## src/rtl/rom_read_arbiter.sv

```systemverilog
// Round-robin, burst-granular arbiter sharing one synchronous boot-ROM port among NUM_REQ clients.
// Optional `ROM_ARB_RANGE_CHK_EN adds o_rsp_err and blocks ROM access for beats outside the 16 KiB window.
module rom_read_arbiter #(
  parameter int          NUM_REQ   = 2,
  parameter logic [31:0] BASE_ADDR = 32'h0000_0000
) (
  input  logic                   clk,
  input  logic                   rst,
  input  logic [NUM_REQ-1:0]     i_req_valid,
  output logic [NUM_REQ-1:0]     o_req_ready,
  input  logic [NUM_REQ*32-1:0]  i_req_addr,
  input  logic [NUM_REQ*4-1:0]   i_req_len,
  output logic [NUM_REQ-1:0]     o_rsp_valid,
  output logic [31:0]            o_rsp_data,
  output logic                   o_rsp_last,
  input  logic [NUM_REQ-1:0]     i_rsp_ready,
  input  logic [31:0]            i_rom_out,
  output logic                   o_rom_enable,
  output logic                   o_rom_read,
  output logic [11:0]            o_rom_address
`ifdef ROM_ARB_RANGE_CHK_EN
  ,
  output logic                   o_rsp_err
`endif
);

  // state  | meaning
  // S_IDLE | arbitrate; on grant present first word address to the ROM
  // S_RESP | stream beats to owner r_id; address leads data by one cycle
  localparam int IDW = (NUM_REQ > 2) ? 2 : 1;

  typedef enum logic {S_IDLE, S_RESP} state_t;

  state_t           r_state;
  state_t           w_state_nxt;
  logic [IDW-1:0]   r_rr_ptr;
  logic [IDW-1:0]   r_id;
  logic [31:0]      r_addr;
  logic [3:0]       r_len;
  logic [3:0]       r_beat_cnt;

  logic             w_gnt_found;
  logic [IDW-1:0]   w_gnt_id;
  logic             w_accept;
  logic             w_own_ready;
  logic             w_last;
  logic             w_advance;
  logic             w_done;
  logic [31:0]      w_sel_addr;
  logic [3:0]       w_sel_len;
  logic [31:0]      w_pres_addr;
  logic [11:0]      w_rom_word;
  logic             w_rom_cs;

  // Descending scan so the lowest circular offset from r_rr_ptr wins.
  always_comb begin
    w_gnt_found = 1'b0;
    w_gnt_id    = '0;
    for (int k = NUM_REQ - 1; k >= 0; k--) begin
      if (i_req_valid[(int'(r_rr_ptr) + k) % NUM_REQ]) begin
        w_gnt_found = 1'b1;
        w_gnt_id    = IDW'((int'(r_rr_ptr) + k) % NUM_REQ);
      end
    end
  end

  assign w_accept    = (r_state == S_IDLE) && w_gnt_found && !rst;
  assign w_sel_addr  = i_req_addr[int'(w_gnt_id)*32 +: 32];
  assign w_sel_len   = i_req_len[int'(w_gnt_id)*4 +: 4];
  assign w_own_ready = i_rsp_ready[r_id];
  assign w_last      = (r_beat_cnt == r_len);
  assign w_advance   = (r_state == S_RESP) && w_own_ready && !w_last;
  assign w_done      = (r_state == S_RESP) && w_own_ready && w_last;

  // Address presented to the ROM this cycle: the word whose data appears next cycle.
  assign w_pres_addr = (r_state == S_IDLE) ? w_sel_addr :
                       (w_advance ? r_addr + 32'd4 : r_addr);
  assign w_rom_word  = 12'((w_pres_addr - BASE_ADDR) >> 2);

`ifdef ROM_ARB_RANGE_CHK_EN
  logic r_err;
  logic w_oor;
  assign w_oor    = ({1'b0, w_pres_addr} <  {1'b0, BASE_ADDR}) ||
                    ({1'b0, w_pres_addr} >= ({1'b0, BASE_ADDR} + 33'd16384));
  assign w_rom_cs = !w_oor;

  always_ff @(posedge clk) begin
    if (rst)
      r_err <= 1'b0;
    else if (w_accept || (r_state == S_RESP))
      r_err <= w_oor;
  end
`else
  assign w_rom_cs = 1'b1;
`endif

  always_ff @(posedge clk) begin
    if (rst)
      r_state <= S_IDLE;
    else
      r_state <= w_state_nxt;
  end

  always_comb begin
    w_state_nxt = r_state;
    case (r_state)
      S_IDLE:  if (w_accept) w_state_nxt = S_RESP;
      S_RESP:  if (w_done)   w_state_nxt = S_IDLE;
      default: w_state_nxt = S_IDLE;
    endcase
  end

  always_ff @(posedge clk) begin
    if (rst) begin
      r_rr_ptr   <= '0;
      r_id       <= '0;
      r_addr     <= '0;
      r_len      <= '0;
      r_beat_cnt <= '0;
    end else begin
      if (w_accept) begin
        r_id       <= w_gnt_id;
        r_addr     <= w_sel_addr;
        r_len      <= w_sel_len;
        r_beat_cnt <= '0;
      end
      if (w_advance) begin
        r_addr     <= r_addr + 32'd4;
        r_beat_cnt <= r_beat_cnt + 4'd1;
      end
      if (w_done)
        r_rr_ptr <= IDW'((int'(r_id) + 1) % NUM_REQ);
    end
  end

  always_comb begin
    o_req_ready   = '0;
    o_rsp_valid   = '0;
    o_rsp_last    = 1'b0;
    o_rom_enable  = 1'b0;
    o_rom_read    = 1'b0;
    o_rom_address = '0;
    o_rsp_data    = i_rom_out;
`ifdef ROM_ARB_RANGE_CHK_EN
    o_rsp_err     = 1'b0;
`endif
    case (r_state)
      S_IDLE: begin
        if (w_accept) begin
          o_req_ready[w_gnt_id] = 1'b1;
          o_rom_enable          = w_rom_cs;
          o_rom_address         = w_rom_word;
        end
      end
      S_RESP: begin
        o_rom_enable      = w_rom_cs;
        o_rom_read        = 1'b1;
        o_rom_address     = w_rom_word;
        o_rsp_valid[r_id] = 1'b1;
        o_rsp_last        = w_last;
`ifdef ROM_ARB_RANGE_CHK_EN
        o_rsp_err         = r_err;
        if (r_err) o_rsp_data = 32'h0;
`endif
      end
      default: ;
    endcase
  end

endmodule
```

## config.mk

```make
export PLATFORM = asap7
export DESIGN_NAME = rom_read_arbiter
export DESIGN_NICKNAME = d
export VERILOG_FILES = /design/src/rtl/rom_read_arbiter.sv
export SDC_FILE = /design/constraint.sdc
export NUM_CORES = 1
export LEC_CHECK = 0
export ABC_AREA = 1
export BUFFER_PORTS_ARGS = -buffer_cell BUFx2_ASAP7_75t_R
export CAP_MARGIN = 20
export CORE_MARGIN = 1.5
export CORE_UTILIZATION = 39
export CORNER = TC
export DETAILED_ROUTE_END_ITERATION = 10
export GPL_TIMING_DRIVEN = 0
export PLACE_DENSITY = 0.75
export SLEW_MARGIN = 15
export SYNTH_ARGS = -nofsm -noshare
export SYNTH_HDL_FRONTEND = slang
export SYNTH_SLANG_ARGS = --single-unit
```

## constraint.sdc

```tcl
# times in ps, capacitances in fF
create_clock -name clk -period 320 [get_ports clk]
set_clock_uncertainty 20 [all_clocks]
set_input_delay 64 -clock clk [delete_from_list [all_inputs] [get_ports clk]]
set_output_delay 64 -clock clk [all_outputs]
set_load 0.5 [all_outputs]
```

## After elaboration in Yosys (flattened, before gate mapping)

Cells that the tools add are included.

- Input bits: 110
- Register bits: 43
- Logic and storage cells: 63

- Reductions and logical operators: 10
- Add/sub/neg operators: 4
- Bitwise logic cells: 2
- Eq/ne operators: 1
- Mux-type cells: 32
- Magnitude comparators: 6
- Shift operators: 2

Operators with widths:

| operator | count |
|---|---|
| 32-bit two-way mux | 2 |
| 64-bit by 7-bit variable part select with 32-bit output | 1 |
| 32-bit by 3-bit adder with 32-bit output (second input constant) | 1 |
| 14-bit two-way mux | 2 |
| 12-bit case mux with 2 select lines | 1 |
| 1-bit two-way mux | 17 |
| 12-bit two-way mux | 1 |
| 4-bit two-way mux | 2 |
| 8-bit by 4-bit variable part select with 4-bit output | 1 |
| 1-bit logical AND | 7 |
| 1-bit by 2-bit < comparator with 1-bit output (second input constant) | 3 |
| 2-bit two-way mux | 3 |
| 4-bit by 1-bit adder with 4-bit output (second input constant) | 1 |
| 4-bit == test | 1 |
| 1-bit case mux with 2 select lines | 2 |
| 2-bit by 3-bit < comparator with 1-bit output (second input constant) | 1 |
| 1-bit adder (second input constant) | 2 |
| 1-bit demux with 1-bit select | 2 |
| 1-bit >= comparator (second input constant) | 2 |
| 1-bit zero test | 2 |
| 2-bit nonzero test | 1 |
| 1-bit bitwise AND (first input constant) | 1 |
| 1-bit inverter | 1 |

## Depth between registers and ports, before layout

Gate-level depths: netlist of the first run.

- Depth in word-level cells: 13
- Mapped depth: 8

## Worst setup path before layout of the first run

No wires, ideal clock.

- Path type: register to output
- Start point: reg r_id
- End point: out o_rom_address[5]
- Required time: 236.0 ps
- Buffers on the path: 0
- Path slack: -16.0 ps
- Stages on the path, launching flop included: 9
- Arrival: 252.0 ps
- Path through: DFFHQNx1 > INVx3 > NAND2x1 > AOI21x1 > OAI21x1 > INVx2 > NOR2x1 > OAI21x1 > NAND2x1

- Word-level cells in the longest chain between the ends: 8

Ends and longest elaborated chain:

| item | RTL line | RTL |
|---|---|---|
| start, declared | 37 | `logic [IDW-1:0] r_id;` |
| start signal, assigned | 122 | `r_id <= w_gnt_id;` |
| 1-bit two-way mux (implied by the code) (*) (2 in a row) | 70 | `assign w_own_ready = i_rsp_ready[r_id];` |
| 1-bit logical AND (*) (2 in a row) | 72 | `assign w_advance = (r_state == S_RESP) && w_own_ready && !w_last;` |
| 14-bit two-way mux (*) | 77 | `(w_advance ? r_addr + 32'd4 : r_addr);` |
| 14-bit two-way mux (*) | 76 | `assign w_pres_addr = (r_state == S_IDLE) ? w_sel_addr :` |
| 12-bit two-way mux | 149 | `if (w_accept) begin` |
| 12-bit case mux with 2 select lines (*) | 147 | `case (r_state)` |
| end, declared | 20 | `output logic [11:0] o_rom_address` |

Mark *: on every way between the ends. The rest lies on a longest branch, timed or not. The select of a mux whose other input is x is not followed.

## Final worst setup path of the first run

- Start point: reg r_id
- End point: out o_rom_address[10]

The elaborated chain is that of the path after synthesis.

==> results of run 1 <==
==> sequential cells by signal, summed over array words and instances (netlist names) <==
signal,count
r_addr,12
r_rr_ptr,1
r_beat_cnt,4
r_id,1
r_state,1
r_len,4
==> worst paths after layout <==
kind | end | cells after the start | slack (ps) | start
worst min register to register | r_len[2] | 3 | 59 | r_len[2]
worst min-delay path | r_len[3] | 3 | 6 | i_req_len[3]
worst max-delay path | o_rom_address[10] | 9 | -74 | r_id
worst max register to register | r_addr[10] | 11 | -16 | r_len[0]
==> layout make-up <==
type | instances | area share
Buffer | 44 | 0.07382
Inverter | 34 | 0.03197
Timing Repair Buffer | 142 | 0.2334
Sequential cell | 23 | 0.1340
Multi-Input combinational cell | 217 | 0.4815
Clock buffer | 4 | 0.005812
Tap cell | 68 | 0.03952
==> routing by layer <==
metal,up-vias,wire length (um)
M1,1259,-
M5,2,91
M7,-,0
M3,211,485
M2,1555,312
M6,0,0
M4,84,100
==> critical path, stage by stage, from the launching register on <==
cell and delay [ps]:
DFFHQNx2_ASAP7_75t_R 78, INVx3_ASAP7_75t_R 15, NAND2x1_ASAP7_75t_R 11, AOI21x1_ASAP7_75t_R 19, OAI21x1_ASAP7_75t_R 34, BUFx6f_ASAP7_75t_R 35
NOR2x2_ASAP7_75t_R 15, AOI21x1_ASAP7_75t_R 11, OAI21x1_ASAP7_75t_R 13, BUFx3_ASAP7_75t_R 20
==> cells by family (layout without fill, tap and decap cells) <==
family                 after synthesis  in the layout
buffers and inverters               80            224
AO/OA/AOI/OAI                       79             79
AND/OR/NAND/NOR                    123            123
XOR/XNOR                            15             15
flip-flops                          23             23
==> cell usage after synthesis <==
master	number	area share
INVx1_ASAP7_75t_R	31	0.039
OA21x2_ASAP7_75t_R	6	0.018
AO21x1_ASAP7_75t_R	9	0.023
AOI22x1_ASAP7_75t_R	2	0.0084
XOR2x2_ASAP7_75t_R	10	0.046
AND3x1_ASAP7_75t_R	4	0.010
NAND2x1_ASAP7_75t_R	46	0.12
INVx3_ASAP7_75t_R	1	0.0021
BUFx3_ASAP7_75t_R	6	0.015
AND2x2_ASAP7_75t_R	19	0.048
NOR2x1_ASAP7_75t_R	41	0.10
OR2x2_ASAP7_75t_R	2	0.0051
NOR3x1_ASAP7_75t_R	2	0.0093
AOI21x1_ASAP7_75t_R	49	0.17
DFFHQNx1_ASAP7_75t_R	23	0.19
OAI21x1_ASAP7_75t_R	13	0.044
NAND2x2_ASAP7_75t_R	1	0.0042
BUFx6f_ASAP7_75t_R	3	0.013
INVx2_ASAP7_75t_R	1	0.0017
XNOR2x2_ASAP7_75t_R	5	0.023
OR3x1_ASAP7_75t_R	3	0.0076
NOR2x2_ASAP7_75t_R	3	0.013
BUFx2_ASAP7_75t_R	37	0.078
INVx4_ASAP7_75t_R	1	0.0025
NAND3x1_ASAP7_75t_R	2	0.0093
==> per-stage QoR <==
| step | hold slack, ps | total power, mW | instances |
|---|---|---|---|
| after floorplan | 49.99 | 0.1914 | 320 |
| after global placement | 51.76 | 0.2226 | 475 |
| after detailed placement | 52.07 | 0.2240 | 475 |
| after CTS | 6.746 | 0.2831 | 511 |
| after global routing | 6.691 | 0.3017 | 532 |
| final | 5.594 | 0.2933 | 532 |
==> repair_timing <==
| item | in CTS | in global routing |
|---|---|---|
| setup endpoints to repair | 21 | 31 |
| setup buffers | 30 | 26 |
| pin swaps | 20 | 25 |
| gates resized for setup | 45 | 14 |
| cloned | 3 | 0 |
==> power groups by stage <==
stage | combinational [mW] | clock (mW) | sequential, mW
final | 0.153 | 0.0414 | 0.0993
after global routing | 0.159 | 0.0428 | 0.0997
after CTS | 0.143 | 0.0409 | 0.0996
after detailed placement | 0.120 | 0 | 0.104
after global placement | 0.119 | 0 | 0.104
after floorplan | 0.0883 | 0 | 0.103
==> flow_summary.yaml, run 1 <==
grt:
  use_m3: 0.1581
  grt-ovfl-total: 0
  grt_busiest_layer: "M3"
  grt_first_pass_wirelength_mm: 1.460
  groute.layer.m2.usage: 0.1416
  grt_use_m4: 0.02174
  grtUsageTotal: 0.07386
  pin_count_of_the_biggest_net_entering_global_routing: 13
  vias_in_the_first_global_route: 3230
cells_and_area:
  fillers: 457
  core_util_final: 0.5816
  final_design_area_no_fill_um2: 50.17
  syn2layout_area_growth_pct: 45.19
  layout_common_cells: "111 x BUFx2_ASAP7_75t_R, 66 x BUFx3_ASAP7_75t_R, 49 x AOI21x1_ASAP7_75t_R"
  multi_input_comb_area_um2: 24.16
  fraction_of_final_layout_cells_sized_beyond_drive_strength_1: 0.5647
  final_common_cell: "BUFx2_ASAP7_75t_R"
  regArea_um2: 6.721
  layout.nets: 575
  num_antenna_cells: 0
yosys:
  synthesis.nets: 430
  synth-compound-area-share: 0.2582
  postSynthAreaPerCell_um2: 0.1080
  ys_warn_count: 1
  yosys.area_share.simple: 0.3266
  synth_comb_area_leader: "simple AND/OR/NAND/NOR gates"
  synth.cell_area_um2: 34.56
  postSynthCellCount: 320
  ys_seq_elements: 23
  post_synth_fa_ha_maj_area_fraction: 0
  post_synth_num_cell_types: 25
  synth_sequential_area_ratio: 0.1941
  post_synth_xor_area_fraction: 0.06962
timing:
  grt_setup_unrepaired: "true"
  min_period_ps: 394.2
  finalSetupTns_ps: -1057
  slew_viol_final: 0
  postLayoutSetupSlackWorst_ps: -74.23
  worst_slew_margin_rel: 0.7796
  worst_slew_pin_slew_ps: 70.52
  achievable-frequency_mhz: 2537
  report.final.setup_viol: 30
  hold_fails_final_rpt: 0
  timing.final.crit_share: 1.232
pwr:
  sw_frac_of_total: 0.3674
  share_comb_of_total_power: 0.520
  power.share.sequential: 0.338
  leakage_power_total_nw: 50.50
  cellInternalPower_uw: 185.5
  ir_drop_uv: 2113
  power.switching_uw: 107.8
  clockPowerShare: 0.141
  pwr_density_cell_nw_per_um2: 5846
route:
  drt_first_pass_iters: 4
  remaining_drc_errors: 0
  post_drt_wl_per_cell_um: 1.859
  drt.antenna.violating_nets: 0
  first_iter_violations: 24
  detail_route.wirelength_um: 989
  dr_total_vias: 3111
  viasPerCell: 5.848
setup_path:
  worst-endpoint-arrival_ps: 310
  worst_setup_path_start_kind: "register"
  worstPathMaxFanout: 6
  cp.required_ps: 236
  criticalPathCategory: "register to output pin"
  worstSetupEndpointType: "output pin"
floorplan:
  std_cell_rows: 34
  floorplan.core_area_um2: 86.26
  dieWidth_um: 12.41
  io_pins: 161
  initial_utilization: 0.4006
  die_area_um2: 154.1
  floorplan.die.height_um: 12.41
placement:
  portBuffers: 87
  dpl-instance-area_um2: 43.52
  post-place-ws_ps: -66.86
  routabilityCongestion: 0.5314
  dp_hpwl_um: 733.7
min_path:
  min-delay-path-class: "primary input to register"
cts:
  clkSlewWorstSetupHoldPaths_ps: 45
  cts_buffers: 3
  clock_tree.htree_level_count: 1
  clkLatencyLatePin_ps: 52
  cts_hold_repair.buffers: 0
  cts.sinks: 23
  cts_buffer_depth: 2
  cts_tree: "built"
  clock_tree.root_cell: "BUFx2_ASAP7_75t_R"
status:
  failed_checks: "setup timing"
  outcome: "complete, but fails checks"
job:
  max_cap_viol_count: 0
(Power assumes the default switching activity.)
==> inputs of run 2 (changes only) <==
CORE_ASPECT_RATIO = 1.75   (was default)
RECOVER_POWER = 25   (was default)
==> run 2 against run 1 <==
Compared with the run above:
- the flow still finishes with violations (setup timing)
- flip-flop and latch count did not move
- register-to-register slack better by 23 ps
- sequential share of layout area barely moved
- die area rose by 1.4%
- largest power group unchanged
==> flow_summary.yaml, run 2 (synthesis results as in run 1) <==
cells_and_area:
  final_design_area_no_fill_um2: 50.30
  syn2layout_area_growth_pct: 45.57
  biggestRegsByFlops: "r_addr (12), r_beat_cnt (4), r_len (4)"
  final_common_cell: "BUFx2_ASAP7_75t_R"
  core_util_final: 0.5852
  layout.nets: 574
  most_flop_heavy_register: "r_addr"
  layout_common_cells: "109 x BUFx2_ASAP7_75t_R, 68 x BUFx3_ASAP7_75t_R, 49 x AOI21x1_ASAP7_75t_R"
  fraction_of_final_layout_cells_sized_beyond_drive_strength_1: 0.5529
  largest_register_ffs: 12
  num_antenna_cells: 0
pwr:
  sw_frac_of_total: 0.3553
  share_comb_of_total_power: 0.505
  leakage_power_total_nw: 49.57
  power.share.sequential: 0.333
  power.switching_uw: 105.7
  clockPowerShare: 0.162
  ir_drop_uv: 2006
  pwr_density_cell_nw_per_um2: 5913
  cellInternalPower_uw: 191.7
timing:
  report.final.setup_viol: 16
  worst_slew_pin_slew_ps: 73.89
  achievable-frequency_mhz: 2555
  slew_viol_final: 0
  grt_setup_unrepaired: "true"
  postLayoutSetupSlackWorst_ps: -71.40
  worst_slew_margin_rel: 0.7691
  min_period_ps: 391.4
  timing.final.crit_share: 1.223
  worst_hold_slack_ps: 7.838
  hold_fails_final_rpt: 0
  finalSetupTns_ps: -911.5
floorplan:
  dieWidth_um: 10.12
  std_cell_rows: 45
  io_pins: 161
  floorplan.core_area_um2: 85.95
  initial_utilization: 0.4020
  die_area_um2: 156.3
  floorplan.die.height_um: 15.45
route:
  dr_total_vias: 3073
  wl_m4_um: 105
  remaining_drc_errors: 0
  viasPerCell: 5.557
  first_iter_violations: 16
  post_drt_wl_per_cell_um: 1.732
  drt.antenna.violating_nets: 0
  drt_first_pass_iters: 3
  dr_wl_m3_um: 506
  routedLengthm2_um: 292
  routed.top_layer: "M5"
  detail_route.wirelength_um: 958
cts:
  cts_buffers: 3
  clock_tree.root_cell: "BUFx4_ASAP7_75t_R"
  cts_tree: "built"
  clkSlewWorstSetupHoldPaths_ps: 26
  clkLatencyLatePin_ps: 55
  cts_hold_repair.buffers: 0
  clock_tree.htree_level_count: 1
  cts_buffer_depth: 2
  cts.sinks: 23
placement:
  dpl-instance-area_um2: 44.16
  portBuffers: 87
  dp_hpwl_um: 754.5
  routabilityCongestion: 0.5198
grt:
  grt_first_pass_wirelength_mm: 1.482
  grt-ovfl-total: 0
  pin_count_of_the_biggest_net_entering_global_routing: 13
  vias_in_the_first_global_route: 3044
  grtUsageTotal: 0.07445
setup_path:
  worst-endpoint-arrival_ps: 307
  worstSetupEndpointType: "output pin"
  worstPathMaxFanout: 5
  worst_setup_path_start_kind: "register"
  cp.required_ps: 236
  criticalPathCategory: "register to output pin"
status:
  failed_checks: "setup timing"
  outcome: "complete, but fails checks"
min_path:
  min-delay-path-class: "primary input to register"
job:
  max_cap_viol_count: 0
## run 2: cell types whose count changed in the layout (fill, tap and decap cells not counted), moves of 3 or more
cell	delta
BUFx6f_ASAP7_75t_R	-3
NOR2x2_ASAP7_75t_R	-3
NOR2x1_ASAP7_75t_R	+3
BUFx4_ASAP7_75t_R	+3
## run 2: stage by stage
step / total power, mW / instances / worst slack, ps
4_1_cts: 0.2859 / 532 / -70.32
6_report: 0.2975 / 553 / -71.40
3_5_place_dp: 0.2240 / 497 / -67.93
5_1_grt: 0.3065 / 553 / -78.17
3_3_place_gp: 0.2228 / 497 / -67.46
2_1_floorplan: 0.1914 / 320 / -15.99
## run 2: critical path: stages (launching register included)
cell	delay, ps
DFFHQNx1_ASAP7_75t_R	63
XNOR2x2_ASAP7_75t_R	36
NAND2x1_ASAP7_75t_R	12
OAI21x1_ASAP7_75t_R	39
BUFx6f_ASAP7_75t_R	34
AND2x4_ASAP7_75t_R	21
NOR2x1_ASAP7_75t_R	10
OAI21x1_ASAP7_75t_R	15
BUFx3_ASAP7_75t_R	21
## run 2: cell type report
type | instances | area (um^2)
Timing Repair Buffer | 141 | 11.45
Multi-Input combinational cell | 217 | 23.87
Buffer | 44 | 3.660
Sequential cell | 23 | 6.721
Tap cell | 90 | 2.624
Fill cell | 439 | 35.65
Clock buffer | 4 | 0.3791
Inverter | 34 | 1.604
## run 2: power by group through the flow
stage	clock network, mW	logic [mW]	registers (mW)
after global placement	0	0.119	0.104
after floorplan	0	0.0883	0.103
after detailed placement	0	0.120	0.104
after global routing	0.0498	0.157	0.0995
final	0.0481	0.150	0.0991
after CTS	0.0477	0.139	0.0992
## run 2: final timing paths
path                               startpoint          endpoint  slack [ps]  cells past startpoint
worst max-delay path            r_beat_cnt[3]  o_rom_address[6]         -71                      8
worst max register to register  r_beat_cnt[1]        r_addr[13]           7                     10
worst min register to register       r_len[2]          r_len[2]          59                      3
worst min-delay path             i_req_len[6]          r_len[2]           8                      3
## run 2: repair_timing
action / in CTS / in global routing
gates cloned: 2 / 0
endpoints found under the hold margin: 0 / 0
setup buffers: 29 / 23
gates resized for setup: 32 / 10
pin swaps: 11 / 13
endpoints found under the setup margin: 17 / 26
## run 2: per-layer routing
metal  GRT usage  vias to the layer above
M6             0                        0
M5       0.02887                        0
M3        0.1679                      182
M7             0                        -
M2        0.1314                     1578
M4       0.02879                       56
M1             -                     1257
==> inputs of run 3 (changes only) <==
CORE_UTILIZATION = 42   (was 39)
PLACE_DENSITY = 0.8   (was 0.75)
==> run 3 against run 2 <==
Compared with the run above:
- the flow still finishes with violations (setup timing)
- flip-flop and latch count unchanged
- hold slack better by 0.34 ps
- sequential power about the same
- critical path type unchanged
==> flow_summary.yaml, run 3 (synthesis results as in run 1) <==
cts:
  cts_buffer_depth: 2
  clock_tree.root_cell: "BUFx4_ASAP7_75t_R"
  clock_tree.htree_level_count: 1
  clkLatencyLatePin_ps: 54
  cts.sinks: 23
  cts_tree: "built"
  clkSlewWorstSetupHoldPaths_ps: 26
  cts_buffers: 3
grt:
  grt-ovfl-total: 0
  pin_count_of_the_biggest_net_entering_global_routing: 13
  vias_in_the_first_global_route: 3138
  grtUsageTotal: 0.07552
  grt_first_pass_wirelength_mm: 1.460
timing:
  postLayoutSetupSlackWorst_ps: -69.81
  hold_fails_final_rpt: 0
  timing.final.crit_share: 1.218
  achievable-frequency_mhz: 2565
  worst_slew_margin_rel: 0.7672
  grt_setup_unrepaired: "true"
  slew_viol_final: 0
  min_period_ps: 389.8
  worst_hold_slack_ps: 8.177
  report.final.setup_viol: 16
  worst_slew_pin_slew_ps: 74.49
cells_and_area:
  biggestRegsByFlops: "r_addr (12), r_beat_cnt (4), r_len (4)"
  instances_no_fill: 547
  fraction_of_final_layout_cells_sized_beyond_drive_strength_1: 0.5510
  largest_register_ffs: 12
  fillers: 396
  most_flop_heavy_register: "r_addr"
  layout.nets: 572
  layout_common_cells: "107 x BUFx2_ASAP7_75t_R, 65 x BUFx3_ASAP7_75t_R, 49 x AOI21x1_ASAP7_75t_R"
  num_antenna_cells: 0
  final_common_cell: "BUFx2_ASAP7_75t_R"
  syn2layout_area_growth_pct: 45.15
setup_path:
  worstPathMaxFanout: 5
  worstSetupEndpointType: "output pin"
  setup.reg_to_reg.worst_slack_ps: 11
  cp.required_ps: 236
  reg2regPathDepth: 9
  timing.rr.start: "r_beat_cnt[0]"
  worst_setup_path_start_kind: "register"
  worst-endpoint-arrival_ps: 306
  timing.rr.end: "r_addr[9]"
  criticalPathCategory: "register to output pin"
route:
  routed.top_layer: "M5"
  dr_total_vias: 3102
  viasPerCell: 5.671
  wl_m4_um: 96
  routedLengthm2_um: 317
  first_iter_violations: 30
  detail_route.wirelength_um: 966
  post_drt_wl_per_cell_um: 1.766
  remaining_drc_errors: 0
  drt_first_pass_iters: 2
  dr_wl_m3_um: 499
  drt.antenna.violating_nets: 0
status:
  failed_checks: "setup timing"
  outcome: "complete, but fails checks"
placement:
  routabilityCongestion: 0.5298
  dp.cells: 493
  portBuffers: 87
  dp_hpwl_um: 751.2
pwr:
  leakage_power_total_nw: 49.70
  power.switching_uw: 105.0
  power.share.sequential: 0.335
  sw_frac_of_total: 0.3553
  clockPowerShare: 0.162
  pwr_density_cell_nw_per_um2: 5895
  cellInternalPower_uw: 190.6
  share_comb_of_total_power: 0.503
  ir_drop_uv: 1972
min_path:
  hold_path_startpoint: "i_req_len[3]"
  holdPathStages: 3
  worstHoldEndpoint: "r_len[3]"
  min-delay-path-class: "primary input to register"
job:
  max_cap_viol_count: 0
floorplan:
  dieWidth_um: 9.856
  initial_utilization: 0.4374
  floorplan.die.height_um: 15.00
  floorplan.core_area_um2: 78.99
  io_pins: 161
  die_area_um2: 147.8
  std_cell_rows: 43
==> run 3: changes by cell type in the layout (fill, tap and decap cells not counted) <==
cell                change
BUFx2_ASAP7_75t_R       -2
BUFx3_ASAP7_75t_R       -3
BUFx6f_ASAP7_75t_R      +3
AND2x4_ASAP7_75t_R      -1
AND2x2_ASAP7_75t_R      +1
==> run 3: worst max-delay path, stage by stage, from the launching register on <==
cell                  delay, ps
DFFHQNx1_ASAP7_75t_R         67
XNOR2x2_ASAP7_75t_R          36
NAND2x1_ASAP7_75t_R          10
OAI21x1_ASAP7_75t_R          36
BUFx6f_ASAP7_75t_R           34
AND2x4_ASAP7_75t_R           22
NOR2x2_ASAP7_75t_R            9
OAI21x1_ASAP7_75t_R          13
BUFx3_ASAP7_75t_R            21
==> run 3: area by class of cell <==
cell class	instances	area, um^2	share of cell area
plain buffers	44	3.660	0.07297
inverters	34	1.604	0.03198
repair buffers	139	11.47	0.2288
well taps	86	2.508	0.05000
multi-input cells	217	23.81	0.4747
clock buffers	4	0.3791	0.007558
flip-flops and latches	23	6.721	0.1340
==> run 3: repair_timing <==
item                       CTS  global route
hold endpoints to repair     0             0
gates resized for setup     37             9
setup buffers               29            21
pin swaps                    8            13
hold buffers                 0             0
setup endpoints to repair   17            25
gates cloned                 2             0
==> run 3: metrics by stage <==
step	utilization	setup WS (ps)	instance area [um^2]	setup TNS, ps	total power, mW
3_5_place_dp	0.5576	-68.31	44.05	-688.8	0.2238
4_1_cts	0.6093	-69.82	48.13	-877.0	0.2867
2_1_floorplan	-	-15.99	35.20	-127.3	0.1914
6_report	0.6349	-69.81	50.16	-889.1	0.2957
3_3_place_gp	0.5576	-66.47	44.05	-689.4	0.2224
5_1_grt	0.6349	-78.17	50.16	-1008	0.3045
==> run 3: worst max path at each step <==
stage	from	to	slack [ps]	cells after the start
after CTS	r_beat_cnt[0]	o_rom_address[10]	-70	9
after floorplan	r_id	o_rom_address[5]	-16	8
after global routing	r_len[1]	o_rom_address[10]	-78	8
after global placement	r_id	o_rom_address[5]	-66	9
final	r_len[1]	o_rom_address[6]	-70	8
after detailed placement	r_id	o_rom_address[5]	-68	9
==> run 3: per-layer routing <==
| layer | vias up | GRT usage |
|---|---|---|
| M7 | - | 0 |
| M1 | 1253 | - |
| M6 | 0 | 0 |
| M3 | 202 | 0.1689 |
| M5 | 0 | 0.02946 |
| M2 | 1600 | 0.1383 |
| M4 | 47 | 0.02666 |
==> run 3: power by group through the flow <==
stage | clock [mW] | combinational [mW] | sequential [mW]
CTS | 0.0473 | 0.140 | 0.0996
detailed placement | 0 | 0.120 | 0.104
finish | 0.0478 | 0.149 | 0.0991
global placement | 0 | 0.119 | 0.104
global route | 0.0497 | 0.155 | 0.0994
floorplan | 0 | 0.0883 | 0.103
